$ cat config.mk
export PLATFORM = asap7
export DESIGN_NAME = call_button_conditioner
export DESIGN_NICKNAME = d
export VERILOG_FILES = /design/src/rtl/call_button_conditioner.sv
export SDC_FILE = /design/constraint.sdc
export NUM_CORES = 1
export LEC_CHECK = 0
export ABC_CLOCK_PERIOD_IN_PS = 526
export BUFFER_PORTS_ARGS = -buffer_cell BUFx2_ASAP7_75t_R
export CAP_MARGIN = 30
export CORE_MARGIN = 0.5
export CORE_UTILIZATION = 65
export CORNER = TC
export CTS_BUF_LIST = BUFx2_ASAP7_75t_R BUFx4_ASAP7_75t_R BUFx8_ASAP7_75t_R
export DETAILED_ROUTE_END_ITERATION = 8
export PLACE_DENSITY = 0.86
export RECOVER_POWER = 100
export SYNTH_ARGS = -nofsm -noshare
export SYNTH_HDL_FRONTEND = slang
export SYNTH_SLANG_ARGS = --single-unit
$ cat constraint.sdc
# times in ps, capacitances in fF
create_clock -name clk -period 526 [get_ports clk]
set_input_delay 52.6 -clock clk [delete_from_list [all_inputs] [get_ports clk]]
set_output_delay 52.6 -clock clk [all_outputs]
set_load 10 [all_outputs]
$ cat src/rtl/call_button_conditioner.sv
// Call-button front end: per-button 2-flop sync, debounce and rising-edge pulse.
// Optional `define CALL_LOCKOUT_EN adds a lockout input that blanks every output pulse.
module call_button_conditioner #(
    parameter int N_FLOORS        = 4,
    parameter int DEBOUNCE_CYCLES = 16,
    parameter int CNT_BITS        = $clog2(DEBOUNCE_CYCLES + 1)
) (
    input  logic                clk,
    input  logic                rst_n,
`ifdef CALL_LOCKOUT_EN
    input  logic                lockout,
`endif
    input  logic [N_FLOORS-1:0] raw_up,
    input  logic [N_FLOORS-1:0] raw_down,
    input  logic [N_FLOORS-1:0] raw_floor,
    output logic [N_FLOORS-1:0] ext_up,
    output logic [N_FLOORS-1:0] ext_down,
    output logic [N_FLOORS-1:0] ext_floor
);

    localparam int                NCH      = 3 * N_FLOORS;
    localparam logic [CNT_BITS-1:0] CNT_LAST = CNT_BITS'(DEBOUNCE_CYCLES - 1);

    // Channel order in the flattened vectors: [up | down | floor] from bit 0 upward.
    logic [NCH-1:0]      raw_all;
    logic [NCH-1:0]      sync1;
    logic [NCH-1:0]      sync2;
    logic [NCH-1:0]      stable;
    logic [NCH-1:0]      accept;
    logic [NCH-1:0]      rise;
    logic [NCH-1:0]      ch_mask;
    logic [NCH-1:0]      pulse_q;
    logic                out_en;
    logic [CNT_BITS-1:0] cnt [NCH];

    assign raw_all = {raw_floor, raw_down, raw_up};

`ifdef CALL_LOCKOUT_EN
    assign out_en = ~lockout;
`else
    assign out_en = 1'b1;
`endif

    // Up at the top floor and down at the ground floor can never be served.
    always_comb begin
        ch_mask               = '1;
        ch_mask[N_FLOORS-1]   = 1'b0;
        ch_mask[N_FLOORS]     = 1'b0;
    end

    always_comb begin
        accept = '0;
        for (int i = 0; i < NCH; i++) begin
            accept[i] = (sync2[i] != stable[i]) && (cnt[i] == CNT_LAST);
        end
        rise = accept & sync2;
    end

    // NOTE: sequential state uses non-blocking assignments so sync1->sync2 stays a true two-stage pipeline.
    always_ff @(posedge clk or negedge rst_n) begin
        if (!rst_n) begin
            sync1   <= '0;
            sync2   <= '0;
            stable  <= '0;
            pulse_q <= '0;
        end else begin
            sync1   <= raw_all;
            sync2   <= sync1;
            stable  <= stable ^ accept;
            pulse_q <= rise & ch_mask & {NCH{out_en}};
        end
    end

    // NOTE: the counter array is small flop storage, not RAM, so it is reset like any other state.
    always_ff @(posedge clk or negedge rst_n) begin
        if (!rst_n) begin
            for (int i = 0; i < NCH; i++) cnt[i] <= '0;
        end else begin
            for (int i = 0; i < NCH; i++) begin
                if (sync2[i] == stable[i] || accept[i]) cnt[i] <= '0;
                else                                     cnt[i] <= cnt[i] + CNT_BITS'(1);
            end
        end
    end

    assign ext_up    = pulse_q[N_FLOORS-1:0];
    assign ext_down  = pulse_q[2*N_FLOORS-1:N_FLOORS];
    assign ext_floor = pulse_q[3*N_FLOORS-1:2*N_FLOORS];

endmodule

==> Word level (Yosys, flattened, before mapping) <==
Index checks and enable logic that the tools add are counted.
{ "totals": {"regBits": 106, "in_bits": 14, "out_inout_bits": 12, "word_cells": 102} }
{ "op_classes": {"addsub": 12, "n_eq_ne": 36, "n_mux": 12, "bitwise": 2, "reduce_logical": 24} }
{ "op_table": {"columns": ["cell", "count"], "rows": [
  ["5-bit by 1-bit adder with 5-bit output (second input constant)", 12],
  ["5-bit by 4-bit equality test with 1-bit output (second input constant)", 12],
  ["5-bit two-way mux", 12],
  ["12-bit AND", 1],
  ["1-bit equality test", 12],
  ["1-bit logical AND", 12],
  ["1-bit logical OR", 12],
  ["1-bit inequality test", 12],
  ["12-bit XOR", 1]
]} }

==> Longest topological paths before layout <==
Gate-level depths: netlist of the first run.
{ "logic_depth": {"ltp_word": 4, "ltp_mapped": 3, "depth_no_buf": 3} }

==> Least setup slack after synthesis of the first run <==
OpenSTA, ideal clock, no wires.
{ "synth_timing": {"path_type": "reg2reg", "start": "reg cnt[55] in the netlist's numbering", "end": "reg pulse_q[0]", "setup_time_ps": 21.8, "t_arrival_ps": 172.0, "slack_ps": 332.2, "stages_incl_launch_ff": 4, "path_buffers": 0, "period_less_slack_ps": 193.8, "cell_sequence": "DFFASRHQNx1 OR4x2 INVx1 AND4x2"} }
{ "synth_via": {"elab_chain_cells": 3} }
{ "synth_lines": {"columns": ["element", "line", "text"], "rows": [
  ["from (decl)", "34", "logic [CNT_BITS-1:0] cnt [NCH];"],
  ["from (signal, indexed assignment)", "81", "else cnt[i] <= cnt[i] + CNT_BITS'(1);"],
  ["5-bit by 4-bit equality test with 1-bit output", "54", "accept[i] = (sync2[i] != stable[i]) && (cnt[i] == CNT_LAST);"],
  ["1-bit logical AND", "54", null],
  ["12-bit AND", "56", "rise = accept & sync2;"],
  ["net rise[0]", "30", "logic [NCH-1:0] rise;"],
  ["to (signal assigned)", "70", "pulse_q <= rise & ch_mask & {NCH{out_en}};"],
  ["to (decl)", "32", "logic [NCH-1:0] pulse_q;"]
]} }
The timed path passes the listed nets, and every way through them passes these cells.

==> Worst setup path in the final report of the first run <==
{ "layout_timing": {"start": "reg pulse_q[10]", "end": "out ext_floor[2]"} }
{ "layout_rtl": {"columns": ["element", "line", "text"], "rows": [
  ["to (decl)", "18", "output logic [N_FLOORS-1:0] ext_floor"]
]} }
No word-level cell between the ends.

==> reports/qor.yml, run 1 <==
ctsLongestPathBuffers: 2
die_w_um: 9.97
dpl_worst_slack_ps: 323
fin_ws_ps: 292
root_buffer: "BUFx2"
cts_sinks: 90
tritoncts: "done"
ys_types: 16
rows: 33
netlist_instances: 294
cp_max_fo: 1
setup_viol: 0
syn2layout_area_growth_pct: 19.0
coreArea_um2: 79.4
cts_max_level: 3
period_minus_slack_ps: 234
place_congestion: 0.501
cp-start-kind: "flip-flop"
cap_violations: 0
initial_core_util_pct: 65.9
vias: 2953
finalSetupTns_ps: 0
p_leak_nw: 37.2
end_kind: "primary output"
irDropWorstVdd_mv: 1.48
wire_per_inst_um: 1.31
fp.dieArea_um2: 99.4
portBuffers: 21
drt-vias-per-instance: 5.84
hold_viol: 0
clk_pin_slew_ps: 44
fin_worst_skew_ps: 7.17
drt_pass1_iterations: 2
yosys_warnings: 1
cts_setup_buffers: 0
grt_max_degree: 91
power_per_cell_area_nw_per_um2: 4310
fin_total_pwr_w: 0.000268
cts_buffers: 9
violations: "slew limit"
hpwl_um: 461
gr-total-overflow: 0
layout.nets: 449
min_path_type: "input port to flip-flop"
yosysSeqAreaShare_pct: 65.2
clock_latency_ps: 68
min_period_over_period_pct: 44.5
die_h_um: 9.97
max_freq_ghz: 4.28
relSlewSlack_pct: -22.8
maxSlewViolCount: 91
remaining_drc_errors: 0
path_class: "flip-flop to primary output"
ys_ff_latch: 90
antenna_cells: 0
drive_gt1_share_pct: 27.0
final_antenna_net_count: 0
status: "finished, violations left"
cp_data_arrival_time_ps: 181
drtIter0Drc: 57
grt_pass1_wl_um: 1170
rsz0062_at_grt: "no"
tightest_slew_ps: 393
worstPathRequired_ps: 473
synth.avg_cell_area_um2: 0.178
grt_usage_pct: 9.16
routed_wl_um: 662
first_global_vias: 2839
ioPinCount: 26
netlist_area_um2: 52.3
-- final timing paths --
check                               end  slack, ps  cells past startpoint   startpoint
max                        ext_floor[2]        292                      2  pulse_q[10]
min in group asynchronous       cnt[17]         71                      2        rst_n
max in group asynchronous    stable[10]        370                      2        rst_n
min                            sync1[2]         11                      3    raw_up[2]
min reg2reg                   sync2[10]         39                      1    sync1[10]
max reg2reg                  pulse_q[6]        316                      3      cnt[25]
-- cells in the mapped netlist --
library cell  count  area (um2)
AND2x2           27        2.36
AND2x4            3       0.437
AND3x1           30        2.62
AND4x1            2       0.204
AND4x2            8       0.933
BUFx2             2       0.146
DFFASRHQNx1      90        34.1
INVx1            50        2.19
NAND2x1          10       0.875
OAI21x1          20        2.33
OR3x1            20        1.75
OR4x1             7       0.714
OR4x2             3       0.350
TIEHIx1           1      0.0437
TIELOx1           1      0.0437
XOR2x2           20        3.21
-- layer usage --
| metal | track usage (%) | routed length, um |
|---|---|---|
| M3 | 19.2 | 369 |
| M7 | 0 | 0 |
| M6 | 0 | 0 |
| M2 | 19.8 | 222 |
| M5 | 4.15 | 23 |
| M4 | 2.06 | 48 |
-- registers in the layout, summed over array words and instances, names as in the netlist --
register  flops
pulse_q      10
sync1        10
sync2        10
stable       10
cnt          50
-- layout by cell type, fill, tap and decap left out, drive strengths merged --
cell	count
AND3	30
TIEHI	90
OR3	20
AND2	30
NAND2	10
XOR2	20
AND4	10
BUF	53
TIELO	2
OR4	10
DFFASRHQN	90
INV	55
OAI21	20
-- what timing repair did --
action | in CTS | in global routing
endpoints found under the hold margin | 10 | 0
setup endpoints to repair | 0 | 0
hold buffers | 20 | 0
resized for setup | 0 | 0
-- cells by family (layout without fill, tap and decap cells) --
kind of cell              after synthesis  in the layout  share of synthesized area (%)
AOI/OAI and AO/OA                      20             20                           4.46
xor gates and xnor gates               20             20                           6.13
other                                   2             92                          0.167
DFF                                    90             90                           65.2
buffers and inverters                  52            108                           4.46
and+or+nand+nor                       110            110                           19.6
-- final cells by class --
class / instances / area [um2]
Clock buffer: 11 / 0.802
Fill cell: 354 / 17.1
Tie cell: 92 / 4.02
Inverter: 50 / 2.19
Multi-Input combinational cell: 150 / 15.8
Sequential cell: 90 / 34.1
Tap cell: 66 / 1.92
Clock inverter: 5 / 0.365
Timing Repair Buffer: 42 / 3.06
-- power by group --
part           total (W)  internal (W)  switching, W  leakage, nW
sequential      0.000146      0.000137    0.00000884         13.9
clock          0.0000906     0.0000245     0.0000661         1.13
combinational  0.0000313     0.0000150     0.0000163         22.1
-- stage by stage --
stage / hold WS (ps) / utilization [%] / instance area (um2) / cells
6_report: 10.5 / 78.4 / 62.3 / 506
5_1_grt: 4.24 / 78.4 / 62.3 / 506
4_1_cts: 8.32 / 78.5 / 62.3 / 506
3_5_place_dp: 47.4 / 75.2 / 59.7 / 470
3_3_place_gp: 46.8 / 75.2 / 59.7 / 470
2_1_floorplan: 31.4 / - / 56.3 / 384
-- worst max-delay path: stages (launching register included) --
cell and delay [ps]:
DFFASRHQNx1 65, INVx1 12, BUFx2 37
Note: power is estimated with default switching activity, not from simulation.
==> run 2, diff against run 1 <==
--- a/config.mk
+++ b/config.mk
@@ -5,15 +5,15 @@
 export SDC_FILE = /design/constraint.sdc
 export NUM_CORES = 1
 export LEC_CHECK = 0
-export ABC_CLOCK_PERIOD_IN_PS = 526
+export ABC_CLOCK_PERIOD_IN_PS = 195
 export BUFFER_PORTS_ARGS = -buffer_cell BUFx2_ASAP7_75t_R
 export CAP_MARGIN = 30
 export CORE_MARGIN = 0.5
-export CORE_UTILIZATION = 65
+export CORE_UTILIZATION = 56
 export CORNER = TC
 export CTS_BUF_LIST = BUFx2_ASAP7_75t_R BUFx4_ASAP7_75t_R BUFx8_ASAP7_75t_R
 export DETAILED_ROUTE_END_ITERATION = 8
-export PLACE_DENSITY = 0.86
+export PLACE_DENSITY = 0.79
 export RECOVER_POWER = 100
 export SYNTH_ARGS = -nofsm -noshare
 export SYNTH_HDL_FRONTEND = slang
==> constraint.sdc (replaced) <==
# times in ps, capacitances in fF
create_clock -name clk -period 195 [get_ports clk]
set_input_delay 19.5 -clock clk [delete_from_list [all_inputs] [get_ports clk]]
set_output_delay 19.5 -clock clk [all_outputs]
set_load 10 [all_outputs]
==> reports/qor.yml, run 2 (same netlist as run 1, synthesis figures left out) <==
status: "finished clean"  # was finished, violations left
period_minus_slack_ps: 193
top_register: "cnt"  # unchanged
crit_start: "cnt[5]"  # was pulse_q[10]
antenna_cells: 0  # unchanged
drt_pass1_iterations: 2  # unchanged
path_class: "flip-flop to flip-flop"  # was flip-flop to primary output
wl_m4_um: 51  # was 48 um
hold_viol: 0  # unchanged
grt_pass1_wl_um: 1350  # was 1170 um
fin_worst_skew_ps: 6.70  # was 7.17 ps
cp_max_fo: 5  # was 1
cts_sinks: 90  # unchanged
final_cell_mix: "DFFASRHQNx1, TIEHIx1, BUFx2, INVx1, AND3x1"  # unchanged
cts_buffers: 9  # unchanged
drtIter0Drc: 99  # was 57
p_sw_w: 0.000253  # was 0.0000912 W
place_area_um2: 62.6  # was 59.7 um2
wl_m2_um: 258  # was 222 um
finalSetupTns_ps: 0  # unchanged
coreArea_um2: 90.8  # was 79.4 um2
gr-total-overflow: 0  # unchanged
fillers: 417  # was 354
rsz0062_at_grt: "yes"  # was no
drt-vias-per-instance: 5.74  # was 5.84
post-route-cell-area_um2: 68.1  # was 62.3 um2
power_frac_comb_pct: 16.3  # was 11.7%
setup_viol: 0  # unchanged
die_h_um: 10.7  # was 9.97 um
worstPathRequired_ps: 244  # was 473 ps
hold_start: "raw_up[0]"  # was raw_up[2]
cap_violations: 0  # unchanged
die_w_um: 10.7  # was 9.97 um
max_freq_ghz: 5.17
seqPwrFrac_pct: 48.9  # was 54.5%
clk_pin_slew_ps: 41  # was 44 ps
final_antenna_net_count: 0  # unchanged
drive_gt1_share_pct: 36.0  # was 27.0%
place_congestion: 0.526  # was 0.501
p_leak_nw: 47.0  # was 37.2 nW
grt_usage_pct: 9.26  # was 9.16%
cp_data_arrival_time_ps: 242  # was 181 ps
tritoncts: "done"  # unchanged
hpwl_um: 513  # was 461 um
grt_max_degree: 36  # was 91
largest_reg_flops: 50  # unchanged
fin_ws_ps: 1.66  # was 292 ps
relSlewSlack_pct: 54.7  # was -22.8%
syn2layout_area_growth_pct: 30.2  # was 19.0%
clock_latency_ps: 67  # was 68 ps
tightest_slew_ps: 145  # was 393 ps
fin_total_pwr_w: 0.000781  # was 0.000268 W
initial_core_util_pct: 57.6  # was 65.9%
maxSlewViolCount: 0  # was 91
min_period_over_period_pct: 99.1
end_kind: "flip-flop"  # was primary output
dpl_worst_slack_ps: 7.37  # was 323 ps
first_global_vias: 3251  # was 2,839
ctsLongestPathBuffers: 2  # unchanged
p_int_w: 0.000528  # was 0.000177 W
portBuffers: 21  # unchanged
fp.dieArea_um2: 114  # was 99.4 um2
wire_per_inst_um: 1.37  # was 1.31 um
routed_wl_um: 780  # was 662 um
rows: 35  # was 33
root_buffer: "BUFx2"  # unchanged
remaining_drc_errors: 0  # unchanged
pwr-share-clk_pct: 34.8  # was 33.8%
r2r_start: "cnt[5]"  # was cnt[25]
vias: 3274  # was 2,953
wl_m3_um: 443  # was 369 um
layout.nets: 509  # was 449
switching_share_pct: 32.4  # was 34.0%
min_path_type: "input port to flip-flop"  # unchanged
cts_max_level: 3  # unchanged
irDropWorstVdd_mv: 4.96  # was 1.48 mV
ioPinCount: 26  # unchanged
power_per_cell_area_nw_per_um2: 11500  # was 4310 nW/um2
cp-start-kind: "flip-flop"  # unchanged
## run 2: changes by cell type in the layout (fill, tap and decap cells not counted), sizes merged
cell,delta
BUF,+61
INV,-1
## run 2: what timing repair did
| action | CTS | global route |
|---|---|---|
| resized for setup | 15 | 16 |
| hold endpoints to repair | 36 | 0 |
| hold buffers | 44 | 0 |
| pin swaps | 1 | 4 |
| setup endpoints to repair | 11 | 14 |
| setup buffers | 0 | 5 |
## run 2: worst max-delay path, cell delays in order, from the launching register on
cell and delay, ps:
DFFASRHQNx1 69, OR4x1 55, INVx1 18, AND4x2 34
## run 2: power by group through the flow
stage,registers [W],clock network [W],logic [W]
4_1_cts,0.000382,0.000275,0.000127
3_3_place_gp,0.000395,0,0.000110
5_1_grt,0.000383,0.000291,0.000134
3_5_place_dp,0.000395,0,0.000112
6_report,0.000382,0.000271,0.000127
2_1_floorplan,0.000404,0,0.0000607
## run 2: area by class of cell
class	count	area, um2	share of cell area [%]
Tie cell	92	4.02	5.91
Tap cell	70	2.04	3.00
Inverter	50	2.20	3.23
Clock buffer	12	1.08	1.58
Timing Repair Buffer	102	8.57	12.6
Sequential cell	90	34.1	50.1
Multi-Input combinational cell	150	15.8	23.2
Clock inverter	4	0.306	0.449
## run 2: per-stage QoR
| stage | hold slack (ps) | utilization, % | instances |
|---|---|---|---|
| floorplan | -1.66 | - | 384 |
| global placement | 24.9 | 68.9 | 505 |
| detailed placement | 25.0 | 68.9 | 505 |
| CTS | 7.97 | 74.3 | 565 |
| global route | 7.09 | 75.0 | 570 |
| finish | 12.7 | 75.0 | 570 |
## run 2: final timing paths
path | end | slack [ps] | cells past startpoint
worst min register to register | sync2[8] | 42 | 1
min in group asynchronous | sync2[0] | 30 | 5
max in group asynchronous | sync2[8] | 117 | 5
worst max register to register | pulse_q[10] | 2 | 3
worst max-delay path | pulse_q[10] | 2 | 3
worst min-delay path | sync1[0] | 13 | 5
## run 2: metal layers
layer  GRT usage [%]  up-vias  share of wire, %
M7                 0        -                 0
M6                 0        0                 0
M5              3.71        0               3.5
M4              1.84       29               6.5
M3              21.2      170                57
M2              18.4     1824                33
M1                 -     1251                 -
==> run 3, diff against run 2 <==
--- a/config.mk
+++ b/config.mk
@@ -8,11 +8,14 @@
 export ABC_CLOCK_PERIOD_IN_PS = 195
 export BUFFER_PORTS_ARGS = -buffer_cell BUFx2_ASAP7_75t_R
 export CAP_MARGIN = 30
+export CELL_PAD_IN_SITES_DETAIL_PLACEMENT = 0
+export CELL_PAD_IN_SITES_GLOBAL_PLACEMENT = 2
 export CORE_MARGIN = 0.5
-export CORE_UTILIZATION = 56
+export CORE_UTILIZATION = 41
 export CORNER = TC
 export CTS_BUF_LIST = BUFx2_ASAP7_75t_R BUFx4_ASAP7_75t_R BUFx8_ASAP7_75t_R
 export DETAILED_ROUTE_END_ITERATION = 8
+export MAX_ROUTING_LAYER = M5
 export PLACE_DENSITY = 0.79
 export RECOVER_POWER = 100
 export SYNTH_ARGS = -nofsm -noshare
==> reports/qor.yml, run 3 (same netlist as run 1, synthesis figures left out) <==
hold_viol: 0  # unchanged
wire_per_inst_um: 1.27  # was 1.37 um
pwr-share-clk_pct: 34.0  # was 34.8%
end_kind: "flip-flop"  # unchanged
status: "finished clean"  # unchanged
top_register: "cnt"  # unchanged
cp-start-kind: "flip-flop"  # unchanged
power_per_cell_area_nw_per_um2: 11400  # was 11,500 nW/um2
place_congestion: 0.519  # was 0.526
seqPwrFrac_pct: 49.8  # was 48.9%
irDropWorstVdd_mv: 5.86  # was 4.96 mV
routed_wl_um: 730  # was 780 um
remaining_drc_errors: 0  # unchanged
gr-total-overflow: 0  # unchanged
syn2layout_area_growth_pct: 29.3  # was 30.2%
cap_violations: 0  # unchanged
hold_start: "raw_floor[2]"  # was raw_up[0]
r2r_end: "pulse_q[8]"  # was pulse_q[10]
seq_area_um2: 34.1  # unchanged
multiInputGateArea_um2: 15.8  # unchanged
grt_pass1_wl_um: 1250  # was 1350 um
wl_m4_um: 38  # was 51 um
antenna_cells: 0  # unchanged
min_period_over_period_pct: 96.5  # was 99.1%
clock_latency_ps: 65  # was 67 ps
r2r_slack_ps: 7  # was 2 ps
clk_pin_slew_ps: 26  # was 41 ps
p_int_w: 0.000530  # was 0.000528 W
switching_share_pct: 31.4  # was 32.4%
largest_reg_flops: 50  # unchanged
die_w_um: 12.3  # was 10.7 um
cp_max_fo: 5  # unchanged
rsz0062_at_grt: "no"  # was yes
wl_m2_um: 292  # was 258 um
final_cell_mix: "DFFASRHQNx1, TIEHIx1, BUFx2, INVx1, AND3x1"  # unchanged
cts_sinks: 90  # unchanged
max_freq_ghz: 5.31  # was 5.17 GHz
maxSlewViolCount: 0  # unchanged
root_buffer: "BUFx4"  # was BUFx2
final_util_pct: 54.4  # was 75.0%
drive_gt1_share_pct: 34.9  # was 36.0%
r2r_start: "cnt[18]"  # was cnt[5]
die_h_um: 12.3  # was 10.7 um
relSlewSlack_pct: 59.6  # was 54.7%
grt_usage_pct: 8.59  # was 9.26%
p_leak_nw: 45.0  # was 47.0 nW
coreArea_um2: 124  # was 90.8 um2
crit_chain: "OR4x2 > INVx1 > AND4x2"  # was OR4x1 > INVx1 > AND4x2
hpwl_um: 504  # was 513 um
cp_data_arrival_time_ps: 235  # was 242 ps
tightest_slew_ps: 129  # was 145 ps
tritoncts: "done"  # unchanged
finalSetupTns_ps: 0  # unchanged
first_global_vias: 2978  # was 3,251
portBuffers: 21  # unchanged
cts_max_level: 3  # unchanged
drt-vias-per-instance: 5.42  # was 5.74
p_sw_w: 0.000242  # was 0.000253 W
top_layer: "M5"  # unchanged
hold_path_depth: 4  # was 5
grt_max_degree: 30  # was 36
fp.dieArea_um2: 151  # was 114 um2
crit_buf_inv: 1  # unchanged
crit_family: "simple AND/OR/NAND/NOR gates"  # unchanged
fin_worst_skew_ps: 4.55  # was 6.70 ps
min_path_type: "input port to flip-flop"  # unchanged
min_to: "sync1[10]"  # was sync1[0]
drt_pass1_iterations: 3  # was 2
layout.nets: 504  # was 509
initial_core_util_pct: 42.1  # was 57.6%
cts_buffers: 9  # unchanged
r2r_cells: 3  # unchanged
setup_viol: 0  # unchanged
power_frac_comb_pct: 16.2  # was 16.3%
path_class: "flip-flop to flip-flop"  # unchanged
ioPinCount: 26  # unchanged
ctsLongestPathBuffers: 2  # unchanged
period_minus_slack_ps: 188  # was 193 ps
worstPathRequired_ps: 242  # was 244 ps
vias: 3115  # was 3,274
final_antenna_net_count: 0  # unchanged
fillers: 658  # was 417
wl_m3_um: 378  # was 443 um
rows: 41  # was 35
slowest_delay_ps: 67  # was 69 ps
drtIter0Drc: 84  # was 99
cp_slowest_cell: "DFFASRHQNx1"  # unchanged
[run 3: per-stage QoR]
stage	hold slack, ps	power [W]	setup slack (ps)	instances	instance area, um2
6_report	4.39	0.000772	6.77	575	67.7
5_1_grt	0.322	0.000808	0.791	575	67.7
4_1_cts	0.443	0.000779	0.929	564	66.6
3_5_place_dp	25.0	0.000507	5.89	517	62.9
3_3_place_gp	24.9	0.000505	6.97	517	62.9
2_1_floorplan	-1.66	0.000465	1.23	384	56.3
[run 3: layout make-up]
type                    instances  share of cell area (%)
inverters                      50                    3.23
clock buffers                  10                    1.47
clock inverters                 4                   0.366
tie cells                      92                    5.95
repair buffers                 97                    11.7
flip-flops and latches         90                    50.4
well taps                      82                    3.53
multi-input cells             150                    23.3
[run 3: routing by layer]
metal  global-route usage (%)  up-vias
M7                          -        -
M6                          -        0
M5                       2.61        0
M4                       2.64       29
M3                       13.0       74
M2                       14.4     1773
M1                          -     1239
[run 3: repair_timing]
item                                   4_1_cts  5_1_grt
hold buffers                                33       10
setup buffers                                0        1
gates resized for setup                      3       18
endpoints found under the hold margin       56       27
cloned                                       0        0
setup endpoints to repair                    3       11
[run 3: worst max path at each step]
stage                         endpoint       start  depth (start not counted)  slack [ps]
after global placement      pulse_q[1]     cnt[52]                          3           7
after detailed placement    pulse_q[1]     cnt[52]                          3           6
after floorplan             pulse_q[0]     cnt[55]                          3           1
after CTS                    ext_up[0]  pulse_q[0]                          2         0.9
final                       pulse_q[8]     cnt[18]                          3           7
after global routing      ext_floor[1]  pulse_q[9]                          2         0.8
[run 3: worst reg2reg max path, stage delays in order (launching register included)]
cell	delay [ps]
DFFASRHQNx1	67
OR4x2	56
INVx1	13
AND4x2	35
[run 3: power groups by stage]
stage	clock network [W]	registers (W)	logic, W
global route	0.000291	0.000385	0.000133
finish	0.000263	0.000384	0.000125
CTS	0.000272	0.000384	0.000123
detailed placement	0	0.000395	0.000112
global placement	0	0.000395	0.000110
floorplan	0	0.000404	0.0000607
